===== src/rtl/activation_arbiter_if.sv =====
// Handshake bundle between the neuron accumulators, the shared activation
// stage and the layer output buffer.
interface activation_arbiter_if #(
  parameter int unsigned N_REQ = 4,
  parameter int unsigned ID_W  = $clog2(N_REQ)
) ();
  logic [N_REQ-1:0]    req_valid;
  logic [32*N_REQ-1:0] req_data;
  logic [N_REQ-1:0]    req_ready;
  logic                out_valid;
  logic [31:0]         out_data;
  logic [ID_W-1:0]     out_id;
  logic                out_ready;

  // Environment side: drives requests and downstream ready.
  modport master (
    output req_valid, req_data, out_ready,
    input  req_ready, out_valid, out_data, out_id
  );

  // Arbiter side.
  modport slave (
    input  req_valid, req_data, out_ready,
    output req_ready, out_valid, out_data, out_id
  );
endinterface


===== src/rtl/activation_arbiter.sv =====
// Round-robin arbiter sharing one activation stage (linear / ReLU) between
// N_REQ accumulator sources, with a one-deep registered output.
module activation_arbiter #(
  parameter int unsigned N_REQ = 4,
  parameter int unsigned ID_W  = $clog2(N_REQ)
) (
  input  logic                aclk,
  input  logic                aresetn,
  activation_arbiter_if.slave bus,
  input  logic [1:0]          act_sel,
  output logic [15:0]         xfer_count
);

  logic [ID_W-1:0] ptr_q, ptr_d;
  logic            out_valid_q, out_valid_d;
  logic [31:0]     out_data_q, out_data_d;
  logic [ID_W-1:0] out_id_q, out_id_d;
  logic [15:0]     xfer_count_q, xfer_count_d;

  logic [ID_W-1:0] gnt;
  logic            any_valid;
  logic            fire;
  logic [31:0]     act_val;

  // Round-robin search starting at ptr, wrapping N_REQ-1 -> 0.
  always_comb begin
    int unsigned idx;
    gnt       = '0;
    any_valid = 1'b0;
    idx       = 0;
    for (int unsigned k = 0; k < N_REQ; k++) begin
      idx = 32'(ptr_q) + k;
      if (idx >= N_REQ) idx = idx - N_REQ;
      if (!any_valid && bus.req_valid[ID_W'(idx)]) begin
        any_valid = 1'b1;
        gnt       = ID_W'(idx);
      end
    end
  end

  // Handshake, activation function and next-state for the output stage.
  always_comb begin
    fire          = (!out_valid_q || bus.out_ready) && any_valid && aresetn;
    bus.req_ready = fire ? (N_REQ'(1) << gnt) : '0;

    act_val = bus.req_data[32*gnt +: 32];
    if (act_sel == 2'd1 && act_val[31]) act_val = '0;

    ptr_d        = ptr_q;
    out_valid_d  = out_valid_q;
    out_data_d   = out_data_q;
    out_id_d     = out_id_q;
    xfer_count_d = xfer_count_q;

    if (fire) begin
      out_valid_d  = 1'b1;
      out_data_d   = act_val;
      out_id_d     = gnt;
      ptr_d        = (gnt == ID_W'(N_REQ - 1)) ? '0 : gnt + 1'b1;
      xfer_count_d = xfer_count_q + 16'd1;
    end else if (out_valid_q && bus.out_ready) begin
      out_valid_d = 1'b0;
    end
  end

  // State registers with asynchronous active-low reset.
  always_ff @(posedge aclk or negedge aresetn) begin
    if (!aresetn) begin
      ptr_q        <= '0;
      out_valid_q  <= 1'b0;
      out_data_q   <= '0;
      out_id_q     <= '0;
      xfer_count_q <= '0;
    end else begin
      ptr_q        <= ptr_d;
      out_valid_q  <= out_valid_d;
      out_data_q   <= out_data_d;
      out_id_q     <= out_id_d;
      xfer_count_q <= xfer_count_d;
    end
  end

  assign bus.out_valid = out_valid_q;
  assign bus.out_data  = out_data_q;
  assign bus.out_id    = out_id_q;
  assign xfer_count    = xfer_count_q;

endmodule


===== src/flat_wrapper.sv =====
// flat-port wrapper written by rule: the top's interface ports become plain ports
module activation_arbiter_flat 
#(
  parameter int unsigned N_REQ = 4,
  parameter int unsigned ID_W  = $clog2(N_REQ)
)
  (aclk, aresetn, act_sel, xfer_count, bus_req_valid, bus_req_data, bus_out_ready, bus_req_ready, bus_out_valid, bus_out_data, bus_out_id);
  activation_arbiter_if #(.N_REQ(N_REQ), .ID_W(ID_W)) bus_i ();
  input  logic aclk;
  input  logic aresetn;
  input  logic [1:0] act_sel;
  output logic [15:0] xfer_count;
  input wire logic [$bits(bus_i.req_valid)-1:0] bus_req_valid;
  input wire logic [$bits(bus_i.req_data)-1:0] bus_req_data;
  input wire logic [$bits(bus_i.out_ready)-1:0] bus_out_ready;
  output wire logic [$bits(bus_i.req_ready)-1:0] bus_req_ready;
  output wire logic [$bits(bus_i.out_valid)-1:0] bus_out_valid;
  output wire logic [$bits(bus_i.out_data)-1:0] bus_out_data;
  output wire logic [$bits(bus_i.out_id)-1:0] bus_out_id;
  assign bus_i.req_valid = bus_req_valid;
  assign bus_i.req_data = bus_req_data;
  assign bus_i.out_ready = bus_out_ready;
  assign bus_req_ready = bus_i.req_ready;
  assign bus_out_valid = bus_i.out_valid;
  assign bus_out_data = bus_i.out_data;
  assign bus_out_id = bus_i.out_id;
  activation_arbiter #(.N_REQ(N_REQ), .ID_W(ID_W)) u_core (.aclk(aclk), .aresetn(aresetn), .bus(bus_i), .act_sel(act_sel), .xfer_count(xfer_count));
endmodule

===== config.mk =====
export PLATFORM = asap7
export DESIGN_NAME = activation_arbiter_flat
export DESIGN_NICKNAME = d
export VERILOG_FILES = /design/src/rtl/activation_arbiter_if.sv /design/src/rtl/activation_arbiter.sv /design/src/flat_wrapper.sv
export SDC_FILE = /design/constraint.sdc
export NUM_CORES = 1
export LEC_CHECK = 0
export ABC_AREA = 1
export BUFFER_PORTS_ARGS = -buffer_cell BUFx2_ASAP7_75t_R
export CORE_MARGIN = 2.5
export CORE_UTILIZATION = 45
export CORNER = WC
export CTS_CLUSTER_DIAMETER = 50
export DETAILED_ROUTE_END_ITERATION = 16
export PLACE_DENSITY = 0.75
export SLEW_MARGIN = 5
export SYNTH_ARGS = -nofsm -noshare
export SYNTH_HDL_FRONTEND = slang
export SYNTH_SLANG_ARGS = --single-unit

===== constraint.sdc =====
# times in ps, capacitances in fF
create_clock -name aclk -period 530 [get_ports aclk]
set_clock_uncertainty 5 [all_clocks]
set_input_delay 26.5 -clock aclk [delete_from_list [all_inputs] [get_ports aclk]]
set_output_delay 26.5 -clock aclk [all_outputs]
set_load 10 [all_outputs]

==> results summary, run 1 <==
The violation count after the first detailed-routing iteration came out at around 140. A synthesized cell averages about 0.13 sq um. The run finished, with violations left. Grouping stages by cell kind, the critical path spends the most delay in buffers and inverters. The total overflow left after global routing is 0.

The final critical path takes up 116% of the cycle. The slowest stage of the critical path belongs to the cell DFFASRHQNx1_ASAP7_75t_R. Summing every instance area after synthesis gives 75.0 sq um. The fraction of power consumed by combinational cells is between 80 and 90%. The estimated wirelength of the detail-placed design is between 1500 and 2000 microns.

The number of distinct library cell variants in the gate-level netlist after synthesis came out at 26. The internal cell power is ~620 uW. The number of rows in the core area came out at 47. The CTS root buffer is BUFx4_ASAP7_75t_R. The final-report hold violation count is 0.

The delay contributed by the slowest stage of the critical path came out at ~120 ps. After synthesis, the cell types taking the most area are DFFASRHQNx1_ASAP7_75t_R (27%), NAND2x1_ASAP7_75t_R (15%), NAND3x1_ASAP7_75t_R (13%), OAI21x1_ASAP7_75t_R (12%), AOI21x1_ASAP7_75t_R (11%). The fraction of registers with async set/reset is between 90% and 100%. The measured slew at the worst slew-check pin is approximately 180 ps. The worst-case vdd ir drop is 4.42 mV. The post-layout instance area came out at between 100 and 150 sq um. The arrival time at the worst endpoint is between 500 and 600 ps. Along the worst path, the maximum fanout reaches 6. The buffer and inverter count on the worst path is 5. The total setup violations reported at the end of the flow came out at 42. The worst setup slack after layout came out at -82.7 ps. The congestion estimate from routability-driven global placement came to ~0.56. Pin placement for this block handled between 150 and 200 I/O pins. The required time of the worst setup path came out at 499 ps.

The register bit total from synthesis is 53. The first-pass GRT wire length came out at ~3500 microns. The fraction of the yosys area taken by sequential cells came out at around 27%.

The number of levels the H-tree was split into came out at 2. Subtracting the final worst setup slack from the clock period gives about 600 ps. The final-layout fill cell count is approximately 800. The cell repeated most along the worst path is BUFx6f_ASAP7_75t_R.

The number of clock buffers inserted by TritonCTS came out at 5. In the post-synthesis netlist, the cell with the most instances is NAND2x1_ASAP7_75t_R. Summing over every cut layer, the via total after detailed routing is ~7000. The area share of the largest cell type after synthesis is between 20% and 30%.

The checks that failed: setup timing. For this run, the number of Yosys warnings is 1. The number of antenna diodes is 0.

In this run the power density over the cells is around 13000 nW/um^2. The global router's overall resource usage is 8.60%. Setup repair after global routing could not meet its margin everywhere. In this run the standard cell core region covers roughly 160 sq um. The later pin in the worst-skew pair is clocked with a latency of a little under 90 ps.

STA classifies the critical path startpoint as a register. Counting instances in the post-synthesis netlist gives the leading cell types as NAND2x1_ASAP7_75t_R (127), OAI21x1_ASAP7_75t_R (78), AOI21x1_ASAP7_75t_R (71), INVx1_ASAP7_75t_R (68), NAND3x1_ASAP7_75t_R (62). In the synthesized netlist the dominant register cell turns out to be DFFASRHQNx1_ASAP7_75t_R. The via count of the first global-routing pass came out at 6371. For this run, the number of standard cells in the final layout without fillers is ~1100. For this block, the routed nets add up to 2360 microns of wire. In this run the cell area measured after placement is 97.0 sq um. The detail-routed via count per cell came out at approximately 6.4. The total clock sinks came out at 53.

In this run the worst hold path is classified as in2reg. The count of nets left with antenna violations after detail routing came out at 0. STA classifies the critical path endpoint as an output pin. The worst slack after detailed placement is -48.4 ps. The timing-limited maximum frequency came out at around 1.6 GHz. The final-report max-slew violation count was 0. For this configuration, the core starts out at a cell density of 46.0%. The number of cells after detailed placement came out at around 950.

After clock tree synthesis, the clock-pin slew on the worst setup and hold paths is approximately 46 ps. The instance count of the mapped netlist is 586. From left edge to right edge, the die measures 17.9 microns. The critical path in this run is classified as reg2out.

The fraction of power consumed by sequential logic came out at 11.0%. The final setup TNS is -2696 ps. The overall die area is approximately 320 sq um. For this design the total switching power over the nets is between 700 and 800 uW.

The area growth from synthesis to final layout is 47.1%. The pin count of the biggest net entering global routing came out at 54. The max-slew headroom at the worst pin came out at a little under half. The average detailed-routed wire length per instance came out at about 2.2 microns. Port buffering added 191 buffers. The height of the die is between 15 and 20 microns.

The pre-antenna-repair detailed-routing pass consisted of 4 iterations. Traced cell by cell, the critical path runs through BUFx6f > BUFx6f > NAND2x2 > OAI21x1 > NOR2x1 > NOR2x1 > AND2x2 > OAI21x1 > BUFx3 > NOR2x2 > INVx2 > NOR2x2 > BUFx6f. At the end of the flow, the number of nets in the layout was 1135. The CTS tree is done. In the routed design, unresolved DRC markers number 0. The ratio of cells with drive above 1 in the final layout is 44.6%.

No sink is reached through more buffers than the 2 on the longest clock path. The tightest hold margin came out at about 1.9 ps. DFFASRHQNx1_ASAP7_75t_R takes more of the synthesized area than any other cell.

The share of total power consumed by net switching came out at 55.8%. The leakage component of the power is roughly 1.2 uW. The clock power share is between 4 and 5%. Max-cap violations in this run came to 0.
## cell type report
| class | count | area, sq um | share of cell area [%] |
|---|---|---|---|
| Tie cell | 53 | 2.32 | 2.10 |
| Clock buffer | 8 | 1.06 | 0.964 |
| Sequential cell | 53 | 20.1 | 18.2 |
| Timing Repair Buffer | 395 | 33.0 | 29.9 |
| Tap cell | 94 | 2.74 | 2.48 |
| Inverter | 70 | 3.15 | 2.85 |
| Multi-Input combinational cell | 420 | 48.1 | 43.5 |
## worst paths after layout
check,startpoint,to,slack (ps),depth (start not counted)
max,u_core.ptr_q[0],bus_req_ready[1],-83,13
min,bus_req_data[34],u_core.bus.out_data[2],2,5
max reg2reg,u_core.ptr_q[0],u_core.bus.out_data[26],-79,14
min reg2reg,u_core.bus.out_id[1],u_core.bus.out_id[1],97,2
max in group asynchronous,aresetn,u_core.bus.out_data[18],436,4
min in group asynchronous,aresetn,u_core.bus.out_data[8],19,4
## metrics by stage
step	utilization, %	power, uW
2_1_floorplan	-	1060
3_3_place_gp	59.5	1230
3_5_place_dp	59.5	1240
4_1_cts	66.7	1380
5_1_grt	67.7	1470
6_report	67.7	1410
## layer usage
layer  track usage (%)  wire [microns]
M4                4.15             310
M7                   0               0
M6                   0               0
M3                16.5            1070
M2                18.8             852
M5                2.55             120
## kinds of logic (layout without fill, tap and decap cells)
family / count (synthesis) / in the layout / synth area share [%]
AOI/OAI and AO/OA: 162 / 162 / 24.8
xor gates and xnor gates: 16 / 16 / 3.42
buffers and inverters: 112 / 473 / 10.3
DFF: 53 / 53 / 26.8
other: 1 / 53 / 0.0583
and+or+nand+nor: 242 / 242 / 34.7
## power groups by stage
stage | sequential [uW] | combinational [uW] | clock (uW)
floorplan | 154 | 903 | 0
global placement | 157 | 1070 | 0
detailed placement | 157 | 1080 | 0
CTS | 155 | 1170 | 59.7
global route | 157 | 1250 | 63.1
finish | 155 | 1200 | 59.0
## cell usage in the layout (no fill, tap or decap)
cell type / instances
BUFx6f_ASAP7_75t_R: 28
AND3x4_ASAP7_75t_R: 2
NAND2x1_ASAP7_75t_R: 119
BUFx2_ASAP7_75t_R: 332
XOR2x2_ASAP7_75t_R: 15
AND2x2_ASAP7_75t_R: 4
AND4x1_ASAP7_75t_R: 2
NOR2x2_ASAP7_75t_R: 5
BUFx4_ASAP7_75t_R: 7
XNOR2x2_ASAP7_75t_R: 1
BUFx12f_ASAP7_75t_R: 7
NOR3x1_ASAP7_75t_R: 1
BUFx3_ASAP7_75t_R: 19
AOI21x1_ASAP7_75t_R: 71
INVx3_ASAP7_75t_R: 2
DFFASRHQNx1_ASAP7_75t_R: 53
OAI22x1_ASAP7_75t_R: 1
OAI21x1_ASAP7_75t_R: 78
AND3x1_ASAP7_75t_R: 5
BUFx10_ASAP7_75t_R: 3
NOR2x1_ASAP7_75t_R: 32
BUFx8_ASAP7_75t_R: 2
TIEHIx1_ASAP7_75t_R: 53
BUFx5_ASAP7_75t_R: 3
BUFx4f_ASAP7_75t_R: 2
AO21x1_ASAP7_75t_R: 10
NAND3x1_ASAP7_75t_R: 62
NAND2x2_ASAP7_75t_R: 10
INVx2_ASAP7_75t_R: 2
INVx1_ASAP7_75t_R: 66
OA21x2_ASAP7_75t_R: 2
## worst min-delay path, cell delays in order
cell and delay (ps):
BUFx2_ASAP7_75t_R 25, NAND3x1_ASAP7_75t_R 21, AOI21x1_ASAP7_75t_R 17, OAI21x1_ASAP7_75t_R 21
OAI21x1_ASAP7_75t_R 14
## registers in the layout (all words and copies together) (netlist names)
register,count
u_core.bus.out_data,32
u_core.bus.out_id,2
u_core.xfer_count,16
u_core.ptr_q,2
u_core.bus.out_valid,1
## timing repair
| action | in CTS | in global routing |
|---|---|---|
| setup buffers | 15 | 2 |
| gates resized for setup | 42 | 20 |
| hold endpoints to repair | 86 | 12 |
| endpoints found under the setup margin | 43 | 50 |
| pin swaps | 15 | 6 |
| gates cloned | 2 | 4 |
| hold buffers | 105 | 6 |
Power figures use the tool's default switching activity.
==> run 2: changes to the inputs <==
- CORE_ASPECT_RATIO: unset -> 0.7
==> results summary, run 2 (synthesis results as in run 1) <==
The flow ran to the end, but the final reports show violations. The final reports fail on setup timing. STA classifies the critical path startpoint as a register.

The worst setup slack after layout came out at -66.2 ps (+16.6 ps). The height of the die was 15.8 microns (-12%). The final layout net count was 1147 (+1.1%). The post-layout instance area is 112 sq um (+1.7%). The core area came out at 162 sq um (-0.63%). The violation count after the first detailed-routing iteration came out at 112 (-22%).

The final setup TNS came out at -2417 ps (+278 ps). The number of cells on the worst reg-to-reg path is 14 (unchanged). The critical-path maximum fanout came out at 7 (+1). The end of the worst register-to-register path is u_core.bus.out_data[12].

The total wirelength of the detailed-routed design came out at 2470 microns (+4.9%). TritonCTS built the clock tree. The final cycle utilization of the critical path came to 112% (-3.1 points). The number of antenna diodes is 0 (unchanged).

The cell area reported after detailed placement was 97.3 sq um (+0.32%). The register-to-register setup slack came out at -66 ps (+13 ps). The critical path goes through BUFx6f > INVx8 > NOR2x2 > OAI22x1 > NOR2x1 > AND2x2 > OAI21x1 > BUFx6f > BUFx6f > AND3x4 > BUFx12f. The number of top-level pins came to 192 (unchanged).

The delay contributed by the slowest stage of the critical path came out at 109 ps (-6 ps). The effective utilization at floorplan is 46.3% (+0.29 points). The post-route DRC violation count came out at 0 (unchanged).

The tightest hold margin is 0.515 ps (-1.39 ps). By startpoint and endpoint, the worst setup path is classified as reg2out. The number of cells after detailed placement came out at 947 (-0.42%). The total clock sinks came to 53 (unchanged). The arrival time at the worst endpoint is 565 ps (-17 ps). The min-delay analysis places its worst path in the category in2reg. The overall power came out at 1440 uW (+2.2%). The first-pass GRT wire length was 3700 microns (+4.7%). The pin count of the biggest net entering global routing came to 49 (-9.3%). The path with the worst hold slack has its endpoint at u_core.bus.out_data[16]. The measured slew at the worst slew-check pin is 252 ps (+76.9 ps). On the critical path, the stage with the largest delay is an instance of DFFASRHQNx1_ASAP7_75t_R. The global router's overall resource usage is 9.03% (+0.43 points).

The clock transition at the registers of the reported paths came out at 48 ps (+2 ps). The timing-limited maximum frequency is 1.68 GHz (+2.8%). The total setup violations reported at the end of the flow was 46 (+9.5%). The count of vias placed by the detailed router came out at 7114 (+1.6%). The worst hold path stage count is 5 (unchanged). The final-layout fill cell count came out at 785 (-4.7%).

The detail-routed via count per cell came out at 6.53 (+2.0%). The average detailed-routed wire length per instance is 2.27 microns (+5.3%). The number of flip-flops under the largest register name came to 32 (unchanged). The post-layout instance count excluding filler cells is 1089 (-0.37%). The estimated wirelength of the detail-placed design came out at 1810 microns (+7.8%).

The weighted congestion reported at the end of routability-driven placement came out at 0.549 (-2.5%). The clock latency at the later pin of the worst-skew pair is 90 ps (about the same). Setup repair after global routing could not meet its margin everywhere. Leaving out fill and tap cells, the most frequent cell in the layout is BUFx2_ASAP7_75t_R. The max-slew headroom at the worst pin came to 21.2% (-24 points). The area growth from synthesis to layout is 49.7%. The leakage component of the power is 1.23 uW (+4.8%). The overall die area is 323 sq um (+0.64%).

The ratio of cells with drive above 1 in the final layout is 46.5% (+1.8 points). The via count of the first global-routing pass came out at 6564 (+3.0%). The startpoint identified for the worst hold timing path is bus_req_data[48]. The count of buffers inserted at the top-level ports was 191 (unchanged).

The count of nets left with antenna violations after detail routing is 0 (unchanged). The power density over the cells is 12800 nW/um^2 (+0.45%). The width of the chip was 20.4 microns (+14%). The final-report hold violation count is 0 (unchanged). The tree is rooted in a BUFx4_ASAP7_75t_R. The worst-case vdd ir drop came out at 5.29 mV (+20%). The most numerous cell type found on the critical path is BUFx6f_ASAP7_75t_R.

The total iterations of the first detailed-routing run came out at 2 (-2). The number of clock buffers inserted by TritonCTS is 5 (unchanged). The total congestion overflow is 0 (unchanged).

The number of rows in the core area is 39 (-17%). The required time of the worst setup path came out at 499 ps (about the same). The final critical delay including setup and external delays came to 596 ps (-16.6 ps). The final-report max-slew violation count is 0 (unchanged). The number of levels the H-tree was split into is 2 (unchanged). The number of max-cap violations came to 0 (unchanged). The startpoint identified for the worst register-to-register timing path is u_core.ptr_q[0].

STA classifies the critical path endpoint as an output pin. The maximum clock insertion buffer count came to 2 (unchanged). Leaving out fill and tap cells, the most frequent cells in the layout are BUFx2_ASAP7_75t_R (339), NAND2x1_ASAP7_75t_R (114), OAI21x1_ASAP7_75t_R (78).
-- run 2: cell types whose count changed in the layout (fill, tap and decap cells not counted), moves of 5 or more --
cell	delta
NAND2x1_ASAP7_75t_R	-5
NOR2x2_ASAP7_75t_R	+6
BUFx2_ASAP7_75t_R	+7
NAND2x2_ASAP7_75t_R	+5
NOR2x1_ASAP7_75t_R	-6
BUFx12f_ASAP7_75t_R	+6
-- run 2: worst max path at each step --
stage                                    to             from  slack (ps)
global route               bus_req_ready[2]  u_core.ptr_q[0]         -89
global placement    u_core.bus.out_data[25]  u_core.ptr_q[0]         -32
detailed placement  u_core.bus.out_data[18]  u_core.ptr_q[0]         -34
finish                     bus_req_ready[2]  u_core.ptr_q[0]         -66
floorplan           u_core.bus.out_data[10]  u_core.ptr_q[0]         -13
CTS                        bus_req_ready[2]  u_core.ptr_q[0]         -63
-- run 2: per-stage QoR --
step | setup slack [ps] | utilization (%)
after floorplan | -13.1 | -
after global placement | -31.7 | 60.1
after detailed placement | -33.9 | 60.1
after CTS | -63.0 | 68.3
after global routing | -89.2 | 69.3
final | -66.2 | 69.3
-- run 2: cell type report --
cell class	count	area, sq um	area share (%)
clock buffer	7	0.787	0.701
clock inverter	1	0.117	0.104
inverter	70	3.22	2.87
multi-input combinational	420	48.8	43.4
sequential	53	20.1	17.9
tap	78	2.27	2.02
tie	53	2.32	2.06
timing repair buffer	407	34.7	30.9
-- run 2: critical path, delay by kind of cell (launching register included) --
family,cells,cell delay [ps]
compound gates,2,75
buf+inv,5,161
flops,1,109
simple gates,4,127
-- run 2: where the power goes --
group | internal, uW | switching [uW]
clock network | 22.3 | 31.9
logic | 475 | 755
registers | 137 | 18.3
total | 635 | 805
-- run 2: routing by layer --
layer | wire length, microns | track usage [%] | vias to the layer above
M7 | 0 | 0 | -
M6 | 0 | 0 | 0
M5 | 132 | 2.84 | 0
M4 | 378 | 4.60 | 94
M3 | 1100 | 16.9 | 536
M2 | 860 | 20.0 | 3808
M1 | - | - | 2676
-- run 2: what timing repair did --
action	CTS	global route
resized for setup	86	15
setup buffers	19	4
hold buffers	102	7
cloned	3	0
endpoints found under the hold margin	38	7
endpoints found under the setup margin	50	48
pin swaps	31	17
==> run 3: changes to the inputs <==
- GPL_TIMING_DRIVEN: unset -> 0
==> results summary, run 3 (synthesis results as in run 1) <==
The run finished, with violations left. The final reports fail on setup timing. Setup repair after global routing could not meet its margin everywhere. The width of the chip came out at 20.4 microns (unchanged).

The worst setup slack after layout is -78.0 ps (-11.8 ps). The number of max-cap violations came out at 0 (unchanged). The library cells used most frequently in the layout, excluding fill and tap cells, are BUFx2_ASAP7_75t_R (300), NAND2x1_ASAP7_75t_R (123), OAI21x1_ASAP7_75t_R (78). The first-pass GRT wire length came out at 3480 microns (-5.8%).

The number of levels the H-tree was split into is 2 (unchanged). The number of cells after detailed placement came out at 909 (-4.0%). The tightest hold margin is 1.55 ps (+1.04 ps). The kind of capture point of the worst setup path is an output pin. The critical-path maximum fanout is 9 (+2). The buffer and inverter count on the worst path came out at 5 (unchanged).

The final cycle utilization of the critical path was 115% (+2.2 points). The measured slew at the worst slew-check pin came out at 116 ps (-136 ps). The estimated wirelength of the detail-placed design is 1860 microns (+2.7%). The tightest min-delay check is of the in2reg type. The height of the die came to 15.8 microns (unchanged). The global router's overall resource usage came out at 8.55% (-0.48 points). The core area came out at 162 sq um (unchanged). The post-layout instance area came out at 105 sq um (-6.8%). The number of flip-flops under the largest register name is 32 (unchanged).

The effective utilization at floorplan is 46.3% (unchanged). The timing-limited maximum frequency came out at 1.64 GHz (-1.9%). The pin count of the biggest net entering global routing is 29 (-41%). In this design, the critical path's most frequently occurring cell is BUFx6f_ASAP7_75t_R. The total setup violations reported at the end of the flow is 42 (-8.7%). By startpoint and endpoint, the worst setup path is classified as reg2out. The worst-path cell with the longest stage delay is DFFASRHQNx1_ASAP7_75t_R. The count of nets left with antenna violations after detail routing is 0 (unchanged).

The cell area reported after detailed placement came out at 94.6 sq um (-2.8%). The ratio of cells with drive above 1 in the final layout is 41.3% (-5.2 points). The via count of the first global-routing pass is 6325 (-3.6%). The CTS tree is done. The clock transition at the registers of the reported paths came out at 43 ps (-4 ps). The delay contributed by the slowest stage of the critical path is 96 ps (-13 ps).

The count of buffers inserted at the top-level ports came to 191 (unchanged). The maximum clock insertion buffer count is 2 (unchanged). The total congestion overflow is 0 (unchanged). The final setup TNS is -2627 ps (-209 ps). Relative to the synthesized area, the layout overhead comes to 39.5%.

The leakage component of the power is 1.09 uW (-12%). The final-report hold violation count came out at 0 (unchanged). The required time of the worst setup path came out at 499 ps (about the same). The number of antenna diodes is 0 (unchanged).

The overall die area is 323 sq um (unchanged). The count of vias placed by the detailed router is 6706 (-5.7%). The post-route DRC violation count came out at 0 (unchanged). The final-report max-slew violation count came to 0 (unchanged). The final-layout fill cell count is 829 (+5.6%).

The power density over the cells came out at 12800 nW/um^2 (-0.45%). The worst-case vdd ir drop is 5.50 mV (+4.0%). The detail-routed via count per cell came to 6.55 (+0.25%).

The number of clock buffers inserted by TritonCTS is 5 (unchanged). The final layout net count is 1084 (-5.5%). The post-layout instance count excluding filler cells is 1024 (-6.0%). The total iterations of the first detailed-routing run is 4 (+2). The total clock sinks is 53 (unchanged). The most common cell after layout, fill and taps aside is BUFx2_ASAP7_75t_R. The CTS root buffer is BUFx4_ASAP7_75t_R. The average detailed-routed wire length per instance is 2.30 microns (+1.1%). The max-slew headroom at the worst pin is 63.6% (+42 points).

The worst setup path is launched from a register. The total wirelength of the detailed-routed design is 2350 microns (-4.9%). The clock latency at the later pin of the worst-skew pair came out at 87 ps (-2 ps). The number of rows in the core area came out at 39 (unchanged). The cell family contributing the most delay on the critical path is buffers and inverters. The number of top-level pins came out at 192 (unchanged). The violation count after the first detailed-routing iteration came out at 102 (-8.9%). The overall power came out at 1340 uW (-7.2%).

The final critical delay including setup and external delays was 608 ps (+11.8 ps). The arrival time at the worst endpoint came to 576 ps (+12 ps). Traced cell by cell, the critical path runs through BUFx6f > BUFx4 > NOR2x1 > OAI22x1 > NOR2x1 > AND2x2 > OAI21x1 > BUFx6f > NOR2x2 > INVx2 > NOR2x2 > BUFx6f. The weighted congestion reported at the end of routability-driven placement is 0.562 (+2.4%).
-- run 3: cell types whose count changed in the layout (fill, tap and decap cells not counted), moves of 2 or more --
| cell | change |
|---|---|
| BUFx12f_ASAP7_75t_R | -6 |
| BUFx2_ASAP7_75t_R | -39 |
| NOR2x2_ASAP7_75t_R | -5 |
| BUFx16f_ASAP7_75t_R | +2 |
| NOR2x1_ASAP7_75t_R | +5 |
| NAND2x2_ASAP7_75t_R | -9 |
| BUFx6f_ASAP7_75t_R | -12 |
| BUFx5_ASAP7_75t_R | -2 |
| BUFx3_ASAP7_75t_R | -3 |
| NAND2x1_ASAP7_75t_R | +9 |
| BUFx4f_ASAP7_75t_R | -4 |
-- run 3: final timing paths --
| check | start | end | slack, ps | cells after the start |
|---|---|---|---|---|
| max in group asynchronous | aresetn | u_core.xfer_count[11] | 391 | 7 |
| worst min-delay path | bus_req_data[76] | u_core.bus.out_data[12] | 2 | 5 |
| worst max-delay path | u_core.ptr_q[0] | bus_req_ready[1] | -78 | 12 |
| worst max register to register | u_core.ptr_q[0] | u_core.bus.out_data[7] | -76 | 14 |
| min in group asynchronous | aresetn | u_core.bus.out_data[17] | 6 | 5 |
| worst min register to register | u_core.bus.out_id[0] | u_core.bus.out_id[0] | 98 | 2 |
-- run 3: repair_timing --
action	in CTS	in global routing
setup endpoints to repair	45	46
setup buffers	16	7
resized for setup	38	5
pin swaps	9	4
endpoints found under the hold margin	85	11
hold buffers	71	14
cloned	1	0
-- run 3: final cells by class --
type / instances / area [sq um] / area share (%)
buffer: 42 / 5.02 / 4.79
clock buffer: 6 / 0.714 / 0.683
inverter: 70 / 3.13 / 3.00
multi-input combinational: 420 / 47.9 / 45.8
sequential: 53 / 20.1 / 19.2
tap: 78 / 2.27 / 2.17
tie: 53 / 2.32 / 2.22
timing repair buffer: 302 / 23.2 / 22.2
-- run 3: worst min-delay path: stages --
cell and delay [ps]:
BUFx2_ASAP7_75t_R 24, NAND2x1_ASAP7_75t_R 19, AOI21x1_ASAP7_75t_R 18, OAI21x1_ASAP7_75t_R 20, OAI21x1_ASAP7_75t_R 15
-- run 3: where the power goes --
part	leakage, uW	switching, uW	internal [uW]
combinational	0.957	733	401
sequential	0.118	16.3	137
clock	0.0125	28.7	19.7
-- run 3: metrics by stage --
step | setup WS, ps | utilization (%)
finish | -78.0 | 64.6
global route | -100 | 64.6
CTS | -77.0 | 63.5
detailed placement | -84.1 | 58.4
global placement | -81.0 | 57.9
floorplan | -13.1 | -
-- run 3: metal layers --
metal	up-vias	share of wire (%)	wire [microns]	global-route usage, %
M6	0	0	0	0
M2	3585	37	864	19.2
M5	0	6.0	141	2.98
M4	98	14	328	4.30
M7	-	0	0	0
M1	2548	-	-	-
M3	475	43	1020	15.5
